<file path="src/rtl/win_ctrl_pkg.sv">
// Shared types and constants for the win-image overlay sequencer and its blend stage.
package win_ctrl_pkg;

    typedef enum logic [1:0] {
        ST_IDLE     = 2'd0,
        ST_FADE_IN  = 2'd1,
        ST_SHOW     = 2'd2,
        ST_FADE_OUT = 2'd3
    } state_e;

    typedef struct packed {
        logic [3:0] r;
        logic [3:0] g;
        logic [3:0] b;
    } rgb444_t;

    localparam int WIN_SIZE   = 256;
    localparam int LVL_MAX    = 16;
    localparam int PIPE_DEPTH = 3;

endpackage

</file>
<file path="src/rtl/rgb444_blend.sv">
// Registered per-channel blend of two RGB444 pixels: chan = (fg*L + bg*(16-L)) >> 4.
module rgb444_blend
    import win_ctrl_pkg::*;
(
    input  logic       clk,
    input  logic       rst,
    input  logic       in_vld,
    input  rgb444_t    fg_rgb,
    input  rgb444_t    bg_rgb,
    input  logic [4:0] level,
    output rgb444_t    out_rgb
);

    rgb444_t out_q, out_d;

    // Weights sum to 16, so the 9-bit sum never exceeds 240 and the result fits in 4 bits.
    function automatic logic [3:0] mix_chan(input logic [3:0] fg, input logic [3:0] bg,
                                            input logic [4:0] lvl);
        logic [8:0] acc;
        acc = 9'(fg) * 9'(lvl) + 9'(bg) * (9'(LVL_MAX) - 9'(lvl));
        return 4'(acc >> 4);
    endfunction

    always_comb begin
        out_d = '0;
        if (in_vld) begin
            out_d.r = mix_chan(fg_rgb.r, bg_rgb.r, level);
            out_d.g = mix_chan(fg_rgb.g, bg_rgb.g, level);
            out_d.b = mix_chan(fg_rgb.b, bg_rgb.b, level);
        end
    end

    always_ff @(posedge clk) begin
        if (rst) begin
            out_q <= '0;
        end else begin
            out_q <= out_d;
        end
    end

    assign out_rgb = out_q;

endmodule

</file>
<file path="src/rtl/win_overlay_ctrl.sv">
// Win-image overlay sequencer: centred 256x256 window mapping, ROM addressing and 3-cycle compositing pipe.
// Define WIN_OVERLAY_FADE_EN to build the fade-in/fade-out blend; otherwise the overlay switches on frame_start.
module win_overlay_ctrl
    import win_ctrl_pkg::*;
#(
    parameter int unsigned X0       = 192,
    parameter int unsigned Y0       = 112,
    parameter int unsigned FADE_DIV = 2
) (
    input  logic        clk,
    input  logic        rst,
    input  logic        win_pulse,
    input  logic        restart,
    input  logic        frame_start,
    input  logic        pix_valid,
    input  logic [9:0]  pix_x,
    input  logic [9:0]  pix_y,
    input  logic [11:0] bg_rgb,
    output logic [15:0] rom_addr,
    input  logic [11:0] rom_data,
    output logic [11:0] rgb_out,
    output logic        rgb_valid,
    output logic        active,
    output logic        done
);

    localparam logic [9:0] WIN_SZ   = 10'(WIN_SIZE);
    localparam logic [4:0] LVL_FULL = 5'(LVL_MAX);

    state_e      state_q, state_d;
    logic [4:0]  level_q, level_d;
    logic        done_q, done_d;

    logic [9:0]  dx, dy;
    logic        in_win;

    logic        vld_p1_q, vld_p1_d, vld_p2_q, vld_p2_d;
    logic [15:0] rom_addr_q, rom_addr_d;
    rgb444_t     bg_p1_q, bg_p1_d, bg_p2_q, bg_p2_d;
    logic [4:0]  lvl_p1_q, lvl_p1_d, lvl_p2_q, lvl_p2_d;
    logic        rgb_valid_q, rgb_valid_d;

    // Unsigned wrap makes pixels left of / above the window land at dx/dy >= 256.
    assign dx     = pix_x - 10'(X0);
    assign dy     = pix_y - 10'(Y0);
    assign in_win = (dx < WIN_SZ) && (dy < WIN_SZ);

`ifdef WIN_OVERLAY_FADE_EN
    logic [7:0] frm_cnt_q, frm_cnt_d;
    logic       step;

    assign step = frame_start && (frm_cnt_q == 8'(FADE_DIV - 1));

    always_comb begin
        state_d = state_q;
        level_d = level_q;
        done_d  = 1'b0;
        case (state_q)
            ST_IDLE: begin
                if (win_pulse) state_d = ST_FADE_IN;
            end
            ST_FADE_IN: begin
                if (restart) begin
                    state_d = ST_FADE_OUT;
                end else if (step) begin
                    level_d = level_q + 5'd1;
                    if (level_d == LVL_FULL) state_d = ST_SHOW;
                end
            end
            ST_SHOW: begin
                if (restart) state_d = ST_FADE_OUT;
            end
            ST_FADE_OUT: begin
                if (win_pulse && !restart) begin
                    state_d = ST_FADE_IN;
                end else if (step) begin
                    if (level_q <= 5'd1) begin
                        level_d = 5'd0;
                        state_d = ST_IDLE;
                        done_d  = 1'b1;
                    end else begin
                        level_d = level_q - 5'd1;
                    end
                end
            end
            default: begin
                state_d = ST_IDLE;
                level_d = 5'd0;
            end
        endcase

        // Restart the divider on every state change so each step spans FADE_DIV whole frames.
        frm_cnt_d = frm_cnt_q;
        if (state_d != state_q) begin
            frm_cnt_d = 8'd0;
        end else if (frame_start) begin
            frm_cnt_d = step ? 8'd0 : frm_cnt_q + 8'd1;
        end
    end

    always_ff @(posedge clk) begin
        if (rst) begin
            frm_cnt_q <= 8'd0;
        end else begin
            frm_cnt_q <= frm_cnt_d;
        end
    end
`else
    logic       leave_q, leave_d;
    logic [7:0] div_unused;

    assign div_unused = 8'(FADE_DIV);

    // A restart in SHOW is held until the next frame boundary so the image never tears mid-frame.
    always_comb begin
        state_d = state_q;
        level_d = level_q;
        leave_d = leave_q;
        done_d  = 1'b0;
        case (state_q)
            ST_IDLE: begin
                if (win_pulse) state_d = ST_SHOW;
            end
            ST_SHOW: begin
                if (frame_start) begin
                    if (leave_q || restart) begin
                        state_d = ST_IDLE;
                        level_d = 5'd0;
                        leave_d = 1'b0;
                        done_d  = 1'b1;
                    end else begin
                        level_d = LVL_FULL;
                    end
                end else if (restart) begin
                    leave_d = 1'b1;
                end
            end
            default: begin
                state_d = ST_IDLE;
                level_d = 5'd0;
                leave_d = 1'b0;
            end
        endcase
    end

    always_ff @(posedge clk) begin
        if (rst) begin
            leave_q <= 1'b0;
        end else begin
            leave_q <= leave_d;
        end
    end
`endif

    always_ff @(posedge clk) begin
        if (rst) begin
            state_q <= ST_IDLE;
            level_q <= 5'd0;
            done_q  <= 1'b0;
        end else begin
            state_q <= state_d;
            level_q <= level_d;
            done_q  <= done_d;
        end
    end

    // Level is captured with the pixel and carried down the pipe; outside the window it is forced to 0.
    always_comb begin
        vld_p1_d    = pix_valid;
        rom_addr_d  = in_win ? {dy[7:0], dx[7:0]} : 16'h0000;
        bg_p1_d     = rgb444_t'(bg_rgb);
        lvl_p1_d    = in_win ? level_q : 5'd0;
        vld_p2_d    = vld_p1_q;
        bg_p2_d     = bg_p1_q;
        lvl_p2_d    = lvl_p1_q;
        rgb_valid_d = vld_p2_q;
    end

    // Stage boundaries: p1 = ROM address issued, p2 = ROM data returns, then the output register.
    always_ff @(posedge clk) begin
        if (rst) begin
            vld_p1_q    <= 1'b0;
            rom_addr_q  <= 16'h0000;
            vld_p2_q    <= 1'b0;
            rgb_valid_q <= 1'b0;
        end else begin
            vld_p1_q    <= vld_p1_d;
            rom_addr_q  <= rom_addr_d;
            vld_p2_q    <= vld_p2_d;
            rgb_valid_q <= rgb_valid_d;
        end
        bg_p1_q  <= bg_p1_d;
        lvl_p1_q <= lvl_p1_d;
        bg_p2_q  <= bg_p2_d;
        lvl_p2_q <= lvl_p2_d;
    end

`ifdef WIN_OVERLAY_FADE_EN
    rgb444_t blend_rgb;

    rgb444_blend u_blend (
        .clk     (clk),
        .rst     (rst),
        .in_vld  (vld_p2_q),
        .fg_rgb  (rgb444_t'(rom_data)),
        .bg_rgb  (bg_p2_q),
        .level   (lvl_p2_q),
        .out_rgb (blend_rgb)
    );

    assign rgb_out = blend_rgb;
`else
    rgb444_t rgb_out_q, rgb_out_d;

    always_comb begin
        rgb_out_d = '0;
        if (vld_p2_q) begin
            rgb_out_d = (lvl_p2_q == LVL_FULL) ? rgb444_t'(rom_data) : bg_p2_q;
        end
    end

    always_ff @(posedge clk) begin
        if (rst) begin
            rgb_out_q <= '0;
        end else begin
            rgb_out_q <= rgb_out_d;
        end
    end

    assign rgb_out = rgb_out_q;
`endif

    assign rom_addr  = rom_addr_q;
    assign rgb_valid = rgb_valid_q;
    assign active    = (state_q != ST_IDLE);
    assign done      = done_q;

endmodule
</file>
<file path="config.mk">
export PLATFORM = asap7
export DESIGN_NAME = win_overlay_ctrl
export DESIGN_NICKNAME = d
export VERILOG_FILES = /design/src/rtl/win_ctrl_pkg.sv /design/src/rtl/rgb444_blend.sv /design/src/rtl/win_overlay_ctrl.sv
export SDC_FILE = /design/constraint.sdc
export NUM_CORES = 1
export LEC_CHECK = 0
export ABC_AREA = 1
export BUFFER_PORTS_ARGS = -buffer_cell BUFx2_ASAP7_75t_R
export CORE_MARGIN = 1.2
export CORE_UTILIZATION = 25
export CORNER = TC
export DETAILED_ROUTE_END_ITERATION = 10
export PLACE_DENSITY = 0.56
export SLEW_MARGIN = 20
export SYNTH_ARGS = -nofsm -noshare
export SYNTH_HDL_FRONTEND = slang
export SYNTH_SLANG_ARGS = --single-unit
</file>
<file path="constraint.sdc">
# times in ps, capacitances in fF
create_clock -name clk -period 210 [get_ports clk]
set_input_delay 21 -clock clk [delete_from_list [all_inputs] [get_ports clk]]
set_output_delay 21 -clock clk [all_outputs]
set_load 3 [all_outputs]
</file>
== Yosys cells after proc, flatten, opt, wreduce, memory -nomap -nowiden ==
Cells that the tools add are included.

* Equality and inequality tests: 7
* Multiplexer cells: 13
* $add $sub $neg: 2
* Bitwise operators: 5
* Reductions and logical operators: 10
* $lt $le $gt $ge: 2

{| class="wikitable"
|+ Operator list
! kind !! count
|-
| $lt A10 B9 Y1 const B || 2
|-
| $mux W12 || 1
|-
| $mux W5 || 2
|-
| $pmux W5 S2 || 1
|-
| $sub A10 B7 Y10 const B || 1
|-
| $sub A10 B8 Y10 const B || 1
|-
| $mux W2 || 3
|-
| $ne A2 B2 Y1 const B || 3
|-
| $ne A3 B3 Y1 const B || 2
|-
| $reduce_and A3 Y1 || 2
|-
| $eq A5 B5 Y1 const B || 1
|-
| $not A1 Y1 || 5
|-
| $mux W1 || 4
|-
| $pmux W2 S2 || 1
|-
| $reduce_or A2 Y1 || 2
|-
| $reduce_or A3 Y1 || 1
|-
| $eq A2 B2 Y1 const B || 1
|-
| $logic_not A2 Y1 || 1
|-
| $pmux W1 S2 || 1
|-
| $reduce_and A2 Y1 || 1
|-
| $reduce_bool A2 Y1 || 1
|-
| $logic_and A1 B1 Y1 || 1
|-
| $logic_or A1 B1 Y1 || 1
|}

* Word-level logic and storage cells: 58
* Input bits: 50
* Output and inout bits: 31
* Register bits: 74

== Depth between registers and ports, before layout ==
Gate-level depths: netlist (run 1).

* Depth after elaboration: 5
* Depth in mapped cells: 6
* Gate-level depth less buffers: 5

== Worst setup path after synthesis (run 1) ==
Ideal clock, no wire load.

* Path kind: reg-to-reg
* Start: register lvl_p2_q[4]
* End: register rgb_out_q, in the netlist rgb_out[10]
* Buffers on the path: 2
* Setup slack: 35.8 ps
* Required time: 189.9 ps
* Cell stages (with the launch flop): 5
* Clock period less this slack: 174.2 ps
* Data arrival time: 154.1 ps
* Setup time: 20.1 ps
* Cells stage by stage: DFFHQNx1 -> BUFx2 -> BUFx2 -> NAND2x1 -> OA211x2

* Cells in the longest elaborated chain, start to end: 2

{| class="wikitable"
|+ RTL lines
! element !! line !! RTL
|-
| from (decl) || win_overlay_ctrl.sv:40 || <nowiki>logic [4:0] lvl_p1_q, lvl_p1_d, lvl_p2_q, lvl_p2_d;</nowiki>
|-
| from (signal assigned) || win_overlay_ctrl.sv:195 || <nowiki>lvl_p2_q <= lvl_p2_d;</nowiki>
|-
| $eq A5 B5 Y1 || win_overlay_ctrl.sv:218 || <nowiki>rgb_out_d = (lvl_p2_q == LVL_FULL) ? rgb444_t'(rom_data) : bg_p2_q;</nowiki>
|-
| $mux W12 || win_overlay_ctrl.sv:218 ||
|-
| to (signal assigned) || win_overlay_ctrl.sv:226 || <nowiki>rgb_out_q <= rgb_out_d;</nowiki>
|-
| to (decl) || win_overlay_ctrl.sv:213 || <nowiki>rgb444_t rgb_out_q, rgb_out_d;</nowiki>
|}

Every way passes these cells.
A chain may end at the register's enable or synchronous reset.

== Worst setup path in the final report (run 1) ==
* Start: register state_q[1]
* End: output active

* Cells in the longest elaborated chain, start to end: 1

{| class="wikitable"
|+ RTL lines
! element !! line !! RTL
|-
| from (decl) || win_overlay_ctrl.sv:30 || <nowiki>state_e state_q, state_d;</nowiki>
|-
| from (signal assigned) || win_overlay_ctrl.sv:161 || <nowiki>state_q <= state_d;</nowiki>
|-
| $reduce_bool A2 Y1 || win_overlay_ctrl.sv:235 || <nowiki>assign active = (state_q != ST_IDLE);</nowiki>
|-
| to (decl) || win_overlay_ctrl.sv:23 || <nowiki>output logic active,</nowiki>
|}

Every way passes these cells.

==> reports/metrics.cfg, run 1 <==
[layout]
postLayoutCoreUtil_pct=38.75
design_area_um2=46.10
synthToLayoutAreaGrowth_pct=49.86
nets=410
diodes=0
drive_gt1_share_pct=57.53
fillers=552

[cts]
root_buffer=BUFx4
clockBufferDepth=2
cts_made_buffers=9
clk_latency_ps=60
numClockSinks=61
clk_pin_slew_worst_paths_ps=20
cts_tree=done
htree_num_levels=3
post_cts_resized=0

[drt]
drt_wl_total_um=527
drt_iter0_markers=12
num_vias=2000
ant_nets=0
routedWlPerCell_um=1.184
viasPerCell=4.494
drcViolationCount=0
drt-pass1-iter-count=2

[sta]
setup_viol_count_final=0
worstMarginPinSlew_ps=70.68
fin_ws_ps=28.75
max-slew-margin-rel_pct=77.91
rsz0062_at_grt=false
hold_viol=0
fin_crit_sh_pct=86.31
timing.fmax_mhz=5517
fin_crit_ps=181.2
finClkSkew_ps=3.484
drv_slew=0
setup_tns_ps=0

[floorplan]
die_h_um=13.49
design.core.area_um2=119.0
io_pins=81
row_count=40
die_w_um=13.49
dieArea_um2=182.1
initial_utilization_pct=25.86

[min_path]
hp-start=pix_x[4]
hp-class=primary input to flip-flop

[run]
maxCapViolCount=0

[logic_synthesis]
synthCells=196
synth_nets=246
netlist_area_um2=30.76
syn_avg_cell_area_um2=0.1570
synth_cell_types=21
ys.warnings.count=1
synth-seq-cells=61
yosysSeqAreaShare_pct=57.82

[setup_path]
critPathLaunch=state_q[1]
crit_type=flip-flop to output pin
endpoint_kind=output pin
crit-reg2reg-launch=state_q[1]
critical_path.max_fanout=4
arrival_ps=160
start_kind=flip-flop
r2r_slack_ps=49
crit_required_ps=189

[placement]
placed_cell_area_um2=38.74
place_ws_ps=25.35
io_buffers=80
place_hpwl_um=403.2
globalplace.congestion=0.4904

[power]
p_per_area_nw_per_um2=15320
ir_worst_vdd_mv=7.158
p_leak_uw=0.03834
design_power_total_uw=706.2

[status]
status=complete, no violations

[grt]
grt_pass1_vias=2102
overflow=0
grt_use_total_pct=3.790
grt_pass1_wl_um=873
grt_max_degree=25

-- synthesized netlist by cell type --
cell      number  area, µm²
DFFHQNx1      61      17.79
AND3x1         1    0.08748
AO21x1         1    0.08748
AND2x4         1     0.1458
NOR2x1         4     0.3499
BUFx2          5     0.3645
NOR3x1         7      1.123
NAND2x1       14      1.225
OA211x2       14      1.633
AND2x2         1    0.08748
NAND3x2        1     0.2916
INVx1         62      2.712
NOR2x2         2     0.2916
OAI21x1        3     0.3499
XNOR2x2        2     0.3208
BUFx3          1    0.08748
NAND3x1        2     0.3208
BUFx12f        1     0.2624
XOR2x2         2     0.3208
NOR3x2         9      2.624
NAND2x2        2     0.2916
-- stage by stage --
| step | cells | hold slack, ps |
|---|---|---|
| floorplan | 196 | 10.39 |
| global placement | 353 | 26.68 |
| detailed placement | 353 | 26.85 |
| CTS | 442 | 0.2622 |
| global route | 445 | 0.001617 |
| finish | 445 | 1.534 |
-- layout by cell type (no fill, tap or decap) --
| cell | Yosys | layout |
|---|---|---|
| BUFx6f | 0 | 3 |
| NOR2x1 | 4 | 4 |
| XNOR2x2 | 2 | 2 |
| INVx3 | 0 | 2 |
| DFFHQNx1 | 61 | 61 |
| AND2x2 | 1 | 1 |
| NOR2x2 | 2 | 2 |
| NAND3x1 | 2 | 2 |
| NAND3x2 | 1 | 1 |
| XOR2x2 | 2 | 2 |
| BUFx10 | 0 | 3 |
| NAND2x1 | 14 | 14 |
| INVx1 | 62 | 62 |
| AND3x1 | 1 | 1 |
| OAI21x1 | 3 | 3 |
| BUFx4 | 0 | 9 |
| NOR3x1 | 7 | 7 |
| NAND2x2 | 2 | 2 |
| NOR3x2 | 9 | 9 |
| BUFx3 | 1 | 1 |
| AO21x1 | 1 | 1 |
| BUFx2 | 5 | 158 |
| AND2x4 | 1 | 1 |
| OA211x2 | 14 | 14 |
-- sequential cells by signal (all words and copies together), names as in the netlist --
| signal | cells |
|---|---|
| bg_p1_q | 12 |
| bg_p2_q | 12 |
| done | 1 |
| leave_q | 1 |
| level_q | 1 |
| lvl_p1_q | 1 |
| lvl_p2_q | 1 |
| rgb_out | 12 |
| rgb_valid | 1 |
| rgb_valid_d | 1 |
| rom_addr | 16 |
| state_q | 1 |
| vld_p1_q | 1 |
-- final cells by class --
type | instances | area [µm²] | area share, %
clock buffers | 14 | 1.677 | 3.637
clock inverters | 2 | 0.1458 | 0.3163
inverters | 62 | 2.712 | 5.882
multi-input cells | 66 | 9.550 | 20.71
flip-flops and latches | 61 | 17.79 | 38.58
well taps | 80 | 2.333 | 5.060
repair buffers | 160 | 11.90 | 25.81
-- metal layers --
metal | routed length (µm) | vias up | global-route usage, % | part of all wire, %
M7 | 0 | - | 0 | 0
M6 | 0 | 0 | 0 | 0
M5 | 51 | 0 | 3.016 | 9.7
M4 | 57 | 46 | 2.122 | 11
M3 | 223 | 111 | 6.569 | 42
M2 | 194 | 951 | 7.249 | 37
M1 | - | 892 | - | -
-- worst max-delay path, stage by stage, from the launching register on --
cell      delay (ps)
DFFHQNx1          50
INVx1             20
BUFx2             29
-- logic make-up after synthesis --
family	count (synthesis)	share of synthesized area, %
buffers and inverters	69	11.14
and+or+nand+nor	44	22.23
xor gates and xnor gates	4	2.085
DFF	61	57.82
AOI/OAI and AO/OA	18	6.730
-- report_power, final --
| group | switching (µW) | internal (µW) |
|---|---|---|
| Clock | 120 | 149 |
| Sequential | 4.04 | 349 |
| Combinational | 38.4 | 45.9 |
| Total | 162 | 544 |
-- path summary, 6_finish.rpt --
check                endpoint  cells past startpoint
setup / recovery       active                      2
hold / removal    rom_addr[4]                      4
setup reg to reg   level_q[4]                      5
hold reg to reg    bg_p2_q[5]                      1
-- timing repair --
| action | in CTS | in global routing |
|---|---|---|
| hold buffers | 73 | 3 |
| setup buffers | 0 | 0 |
| endpoints found under the hold margin | 40 | 3 |
Note: power is estimated with default switching activity, not from simulation.
==> inputs of run 2 (changes only) <==
Settings changed: CORE_UTILIZATION 25 to 48, PLACE_DENSITY 0.56 to 0.86.
==> run 2 against run 1 <==
Net effect:
- combinational power up 10%
- clock skew rose by 1.7 ps
- core utilization grew 38 points
- sequential power about the same
- die area decreased by 41%
- total power up 16%
- clock power increased by 41%
- hold slack better by 2.1 ps
- critical path depth unchanged
- global-route usage increased by 3.3 points
- first-iteration DRC count up 75%
- count of clock-buffer cells in the layout down 1
- critical endpoint unchanged
- largest cell class unchanged
- largest power group is now the clock network
==> reports/metrics.cfg, run 2 (synthesis results as in run 1) <==
[status]
status=complete, no violations

[sta]
fin_ws_ps=21.96
fin_crit_ps=188.0
rsz0062_at_grt=false
drv_slew=0
setup_viol_count_final=0
setup_tns_ps=0
worstMarginPinSlew_ps=69.78
finClkSkew_ps=5.217
fin_hold_ws_ps=3.645
timing.fmax_mhz=5318
max-slew-margin-rel_pct=78.19
hold_viol=0
fin_crit_sh_pct=89.54

[layout]
final_cell_count_no_fill=444
nets=431
diodes=0
final_cell_mix=BUFx2, INVx1, DFFHQNx1
synthToLayoutAreaGrowth_pct=55.35
drive_gt1_share_pct=59.84
largest_reg_flops=16
mostFrequentLayoutCell=BUFx2

[setup_path]
crit_required_ps=189
critical_path.max_fanout=4
crit_type=flip-flop to output pin
endpoint_kind=output pin
start_kind=flip-flop
slowest_stage=DFFHQNx1
r2r_slack_ps=46
arrival_ps=167
cpPeakStageDelay_ps=54
worstPathCellList=INVx1, BUFx2

[drt]
drt-pass1-iter-count=4
drt_wl_total_um=614
num_vias=2212
drcViolationCount=0
drt_iter0_markers=21
viasPerCell=4.982
routedWlPerCell_um=1.383
ant_nets=0

[power]
ir_worst_vdd_mv=6.931
p_per_area_nw_per_um2=17200
p_leak_uw=0.04115

[placement]
io_buffers=80
globalplace.congestion=0.5180
place_hpwl_um=371.7
place_ws_ps=16.07
placed_cells=332

[floorplan]
design.core.area_um2=62.15
die_w_um=10.41
io_pins=81
initial_utilization_pct=49.50
row_count=29
dieArea_um2=108.3
die_h_um=10.41

[grt]
grt_max_degree=25
overflow=0
grt_pass1_vias=2311
grt_pass1_wl_um=979
grt_use_total_pct=7.138

[cts]
clk_pin_slew_worst_paths_ps=34
clockBufferDepth=2
cts_made_buffers=9
cts_setup_buffers=0
numClockSinks=61
clk_latency_ps=62
root_buffer=BUFx2
htree_num_levels=3
cts_tree=done

[run]
maxCapViolCount=0

[min_path]
hp-class=primary input to flip-flop

==> run 2: cell types whose count changed in the layout (fill, tap and decap cells not counted) <==
cell / change
BUFx10: -3
BUFx2: +27
BUFx24: +4
BUFx3: +2
BUFx4: -9
BUFx6f: -1
INVx6: +1
==> run 2: cell type report <==
cell class | instances | area (µm²)
Clock buffer | 13 | 2.406
Clock inverter | 3 | 0.2624
Fill cell | 255 | 14.36
Inverter | 62 | 2.712
Multi-Input combinational cell | 66 | 9.550
Sequential cell | 61 | 17.79
Tap cell | 58 | 1.691
Timing Repair Buffer | 181 | 13.38
==> run 2: repair_timing <==
item	in CTS	in global routing
hold buffers	89	7
hold endpoints to repair	44	7
gates resized for setup	0	0
==> run 2: report_power, final <==
group	switching, µW	internal [µW]
sequential	4.20	347
clock	139	238
combinational	41.9	50.8
==> run 2: path summary, 6_finish.rpt <==
path | startpoint | endpoint | depth (start not counted)
hold reg to reg | bg_p1_q[9] | bg_p2_q[9] | 1
hold / removal | rom_data[2] | rgb_out[2] | 3
setup reg to reg | lvl_p2_q[4] | rgb_out[7] | 3
setup / recovery | state_q[1] | active | 2
==> run 2: critical path: cells and delay by family, from the launching register on <==
kind	cells	cell delay, ps
buffers and inverters	2	50
flip-flops	1	54
==> run 2: routing by layer <==
layer	GRT usage [%]	wire, µm	vias up
M1	-	-	934
M2	12.80	208	1082
M3	13.84	294	135
M4	2.647	46	61
M5	6.026	64	0
M6	0	0	0
M7	0	0	-
==> run 2: stage by stage <==
stage / util [%] / total power [µW] / area [µm²]
floorplan: - / 402.8 / 30.76
global placement: 61.34 / 426.2 / 38.13
detailed placement: 61.34 / 427.4 / 38.13
CTS: 76.07 / 818.8 / 47.28
global route: 76.89 / 837.8 / 47.79
finish: 76.89 / 821.9 / 47.79
==> inputs of run 3 (changes only) <==
Settings changed: CAP_MARGIN from default to 20.
Clock period 210 ps to 230 ps, I/O delays scaled along.
==> run 3 against run 2 <==
Net effect:
- clock power fell by 40%
- hold slack got worse by 0.20 ps
- via count fell by 5.9%
- critical endpoint unchanged
- critical path depth unchanged
- worst setup slack gained 21 ps
- wire length shrank 6.8%
- sequential share of layout area rose by 1.6 points
- critical path type unchanged
- global-route usage shrank 0.33 points
- count of clock-buffer cells in the layout fell by 1
==> reports/metrics.cfg, run 3 (synthesis results as in run 1) <==
[power]
p_per_area_nw_per_um2=13730
p_leak_uw=0.03854
ir_worst_vdd_mv=4.439

[min_path]
whs_path_depth=4
hp-class=primary input to flip-flop
hp-start=restart
hold_path_end=done

[floorplan]
io_pins=81
die_h_um=10.41
initial_utilization_pct=49.50
dieArea_um2=108.3
design.core.area_um2=62.15
die_w_um=10.41
row_count=29

[grt]
grt_use_total_pct=6.813
overflow=0
grt_pass1_vias=2173
grt_pass1_wl_um=941
grt_max_degree=25

[cts]
post_cts_resized=0
cts_setup_buffers=0
clk_latency_ps=60
root_buffer=BUFx2
htree_num_levels=3
clockBufferDepth=2
numClockSinks=61
cts_made_buffers=9
clk_pin_slew_worst_paths_ps=31
cts_tree=done

[setup_path]
crit-reg2reg-launch=state_q[1]
worstPathCellList=INVx1, BUFx2
cpPeakStageDelay_ps=53
crit_type=flip-flop to output pin
endpoint_kind=output pin
crit_required_ps=207
r2r_cells=5
critical_path.max_fanout=4
slowest_stage=DFFHQNx1
start_kind=flip-flop
arrival_ps=164
rr_endpoint=level_q[4]
r2r_slack_ps=64

[placement]
globalplace.congestion=0.5205
place_hpwl_um=368.2
placed_cells=332
io_buffers=80

[layout]
drive_gt1_share_pct=58.45
largest_reg_flops=16
diodes=0
fillers=248
synthToLayoutAreaGrowth_pct=49.10
mostFrequentLayoutCell=BUFx2
final_cell_count_no_fill=431
final_cell_mix=BUFx2, INVx1, DFFHQNx1
postLayoutCoreUtil_pct=73.80
nets=418

[sta]
timing.fmax_mhz=5360
setup_tns_ps=0
fin_hold_ws_ps=3.447
rsz0062_at_grt=false
setup_viol_count_final=0
hold_viol=0
fin_crit_sh_pct=81.12
max-slew-margin-rel_pct=78.42
drv_slew=0
worstMarginPinSlew_ps=69.06
fin_crit_ps=186.6
finClkSkew_ps=4.782

[run]
maxCapViolCount=0

[drt]
routedWlPerCell_um=1.327
viasPerCell=4.831
wl_m2_um=191
drt-pass1-iter-count=4
drt_iter0_markers=21
ant_nets=0
dr_wl_m3_um=290
drcViolationCount=0
num_vias=2082
drt_wl_total_um=572
wl_m4_um=37

[status]
status=complete, no violations

-- run 3: through the flow --
stage / total power [µW] / instance area [µm²] / setup slack (ps)
floorplan: 367.8 / 30.76 / 55.82
global placement: 389.2 / 38.13 / 31.08
detailed placement: 390.1 / 38.13 / 26.09
CTS: 628.9 / 45.43 / 42.01
global route: 645.6 / 45.87 / 33.19
finish: 630.0 / 45.87 / 43.43
-- run 3: critical path: cells and delay by family (launching register included) --
family                 cells  cell delay, ps
buffers and inverters      2              51
flip-flops                 1              53
-- run 3: worst max path at each step --
| stage | from | to | slack (ps) |
|---|---|---|---|
| 2_1_floorplan | lvl_p2_q[4] | rgb_out[10] | 56 |
| 3_3_place_gp | pix_y[4] | rom_addr[14] | 31 |
| 3_5_place_dp | pix_y[4] | rom_addr[11] | 26 |
| 4_1_cts | state_q[1] | active | 42 |
| 5_1_grt | state_q[1] | active | 33 |
| 6_report | state_q[1] | active | 43 |
-- run 3: layout make-up --
| type | instances | area, µm² | area share, % |
|---|---|---|---|
| timing repair buffer | 168 | 12.44 | 27.11 |
| clock buffer | 12 | 1.371 | 2.988 |
| sequential | 61 | 17.79 | 38.78 |
| inverter | 62 | 2.712 | 5.912 |
| clock inverter | 4 | 0.3208 | 0.6993 |
| multi-input combinational | 66 | 9.550 | 20.82 |
| tap | 58 | 1.691 | 3.687 |
-- run 3: timing repair --
action	CTS	global route
setup endpoints to repair	0	0
hold buffers	77	6
endpoints found under the hold margin	42	6
-- run 3: per-layer routing --
layer	global-route usage (%)	vias up	part of all wire (%)
M1	-	908	-
M2	12.02	995	33
M3	14.15	124	51
M4	3.015	55	6.5
M5	4.195	0	9.1
M6	0	0	0
M7	0	-	0
-- run 3: report_power, final --
group	internal (µW)	switching [µW]	leakage [µW]	total, µW
logic	43.6	36.8	0.0228	80.4
registers	317	3.80	0.0137	321
clock network	112	116	0.00206	228
total	473	157	0.0385	630
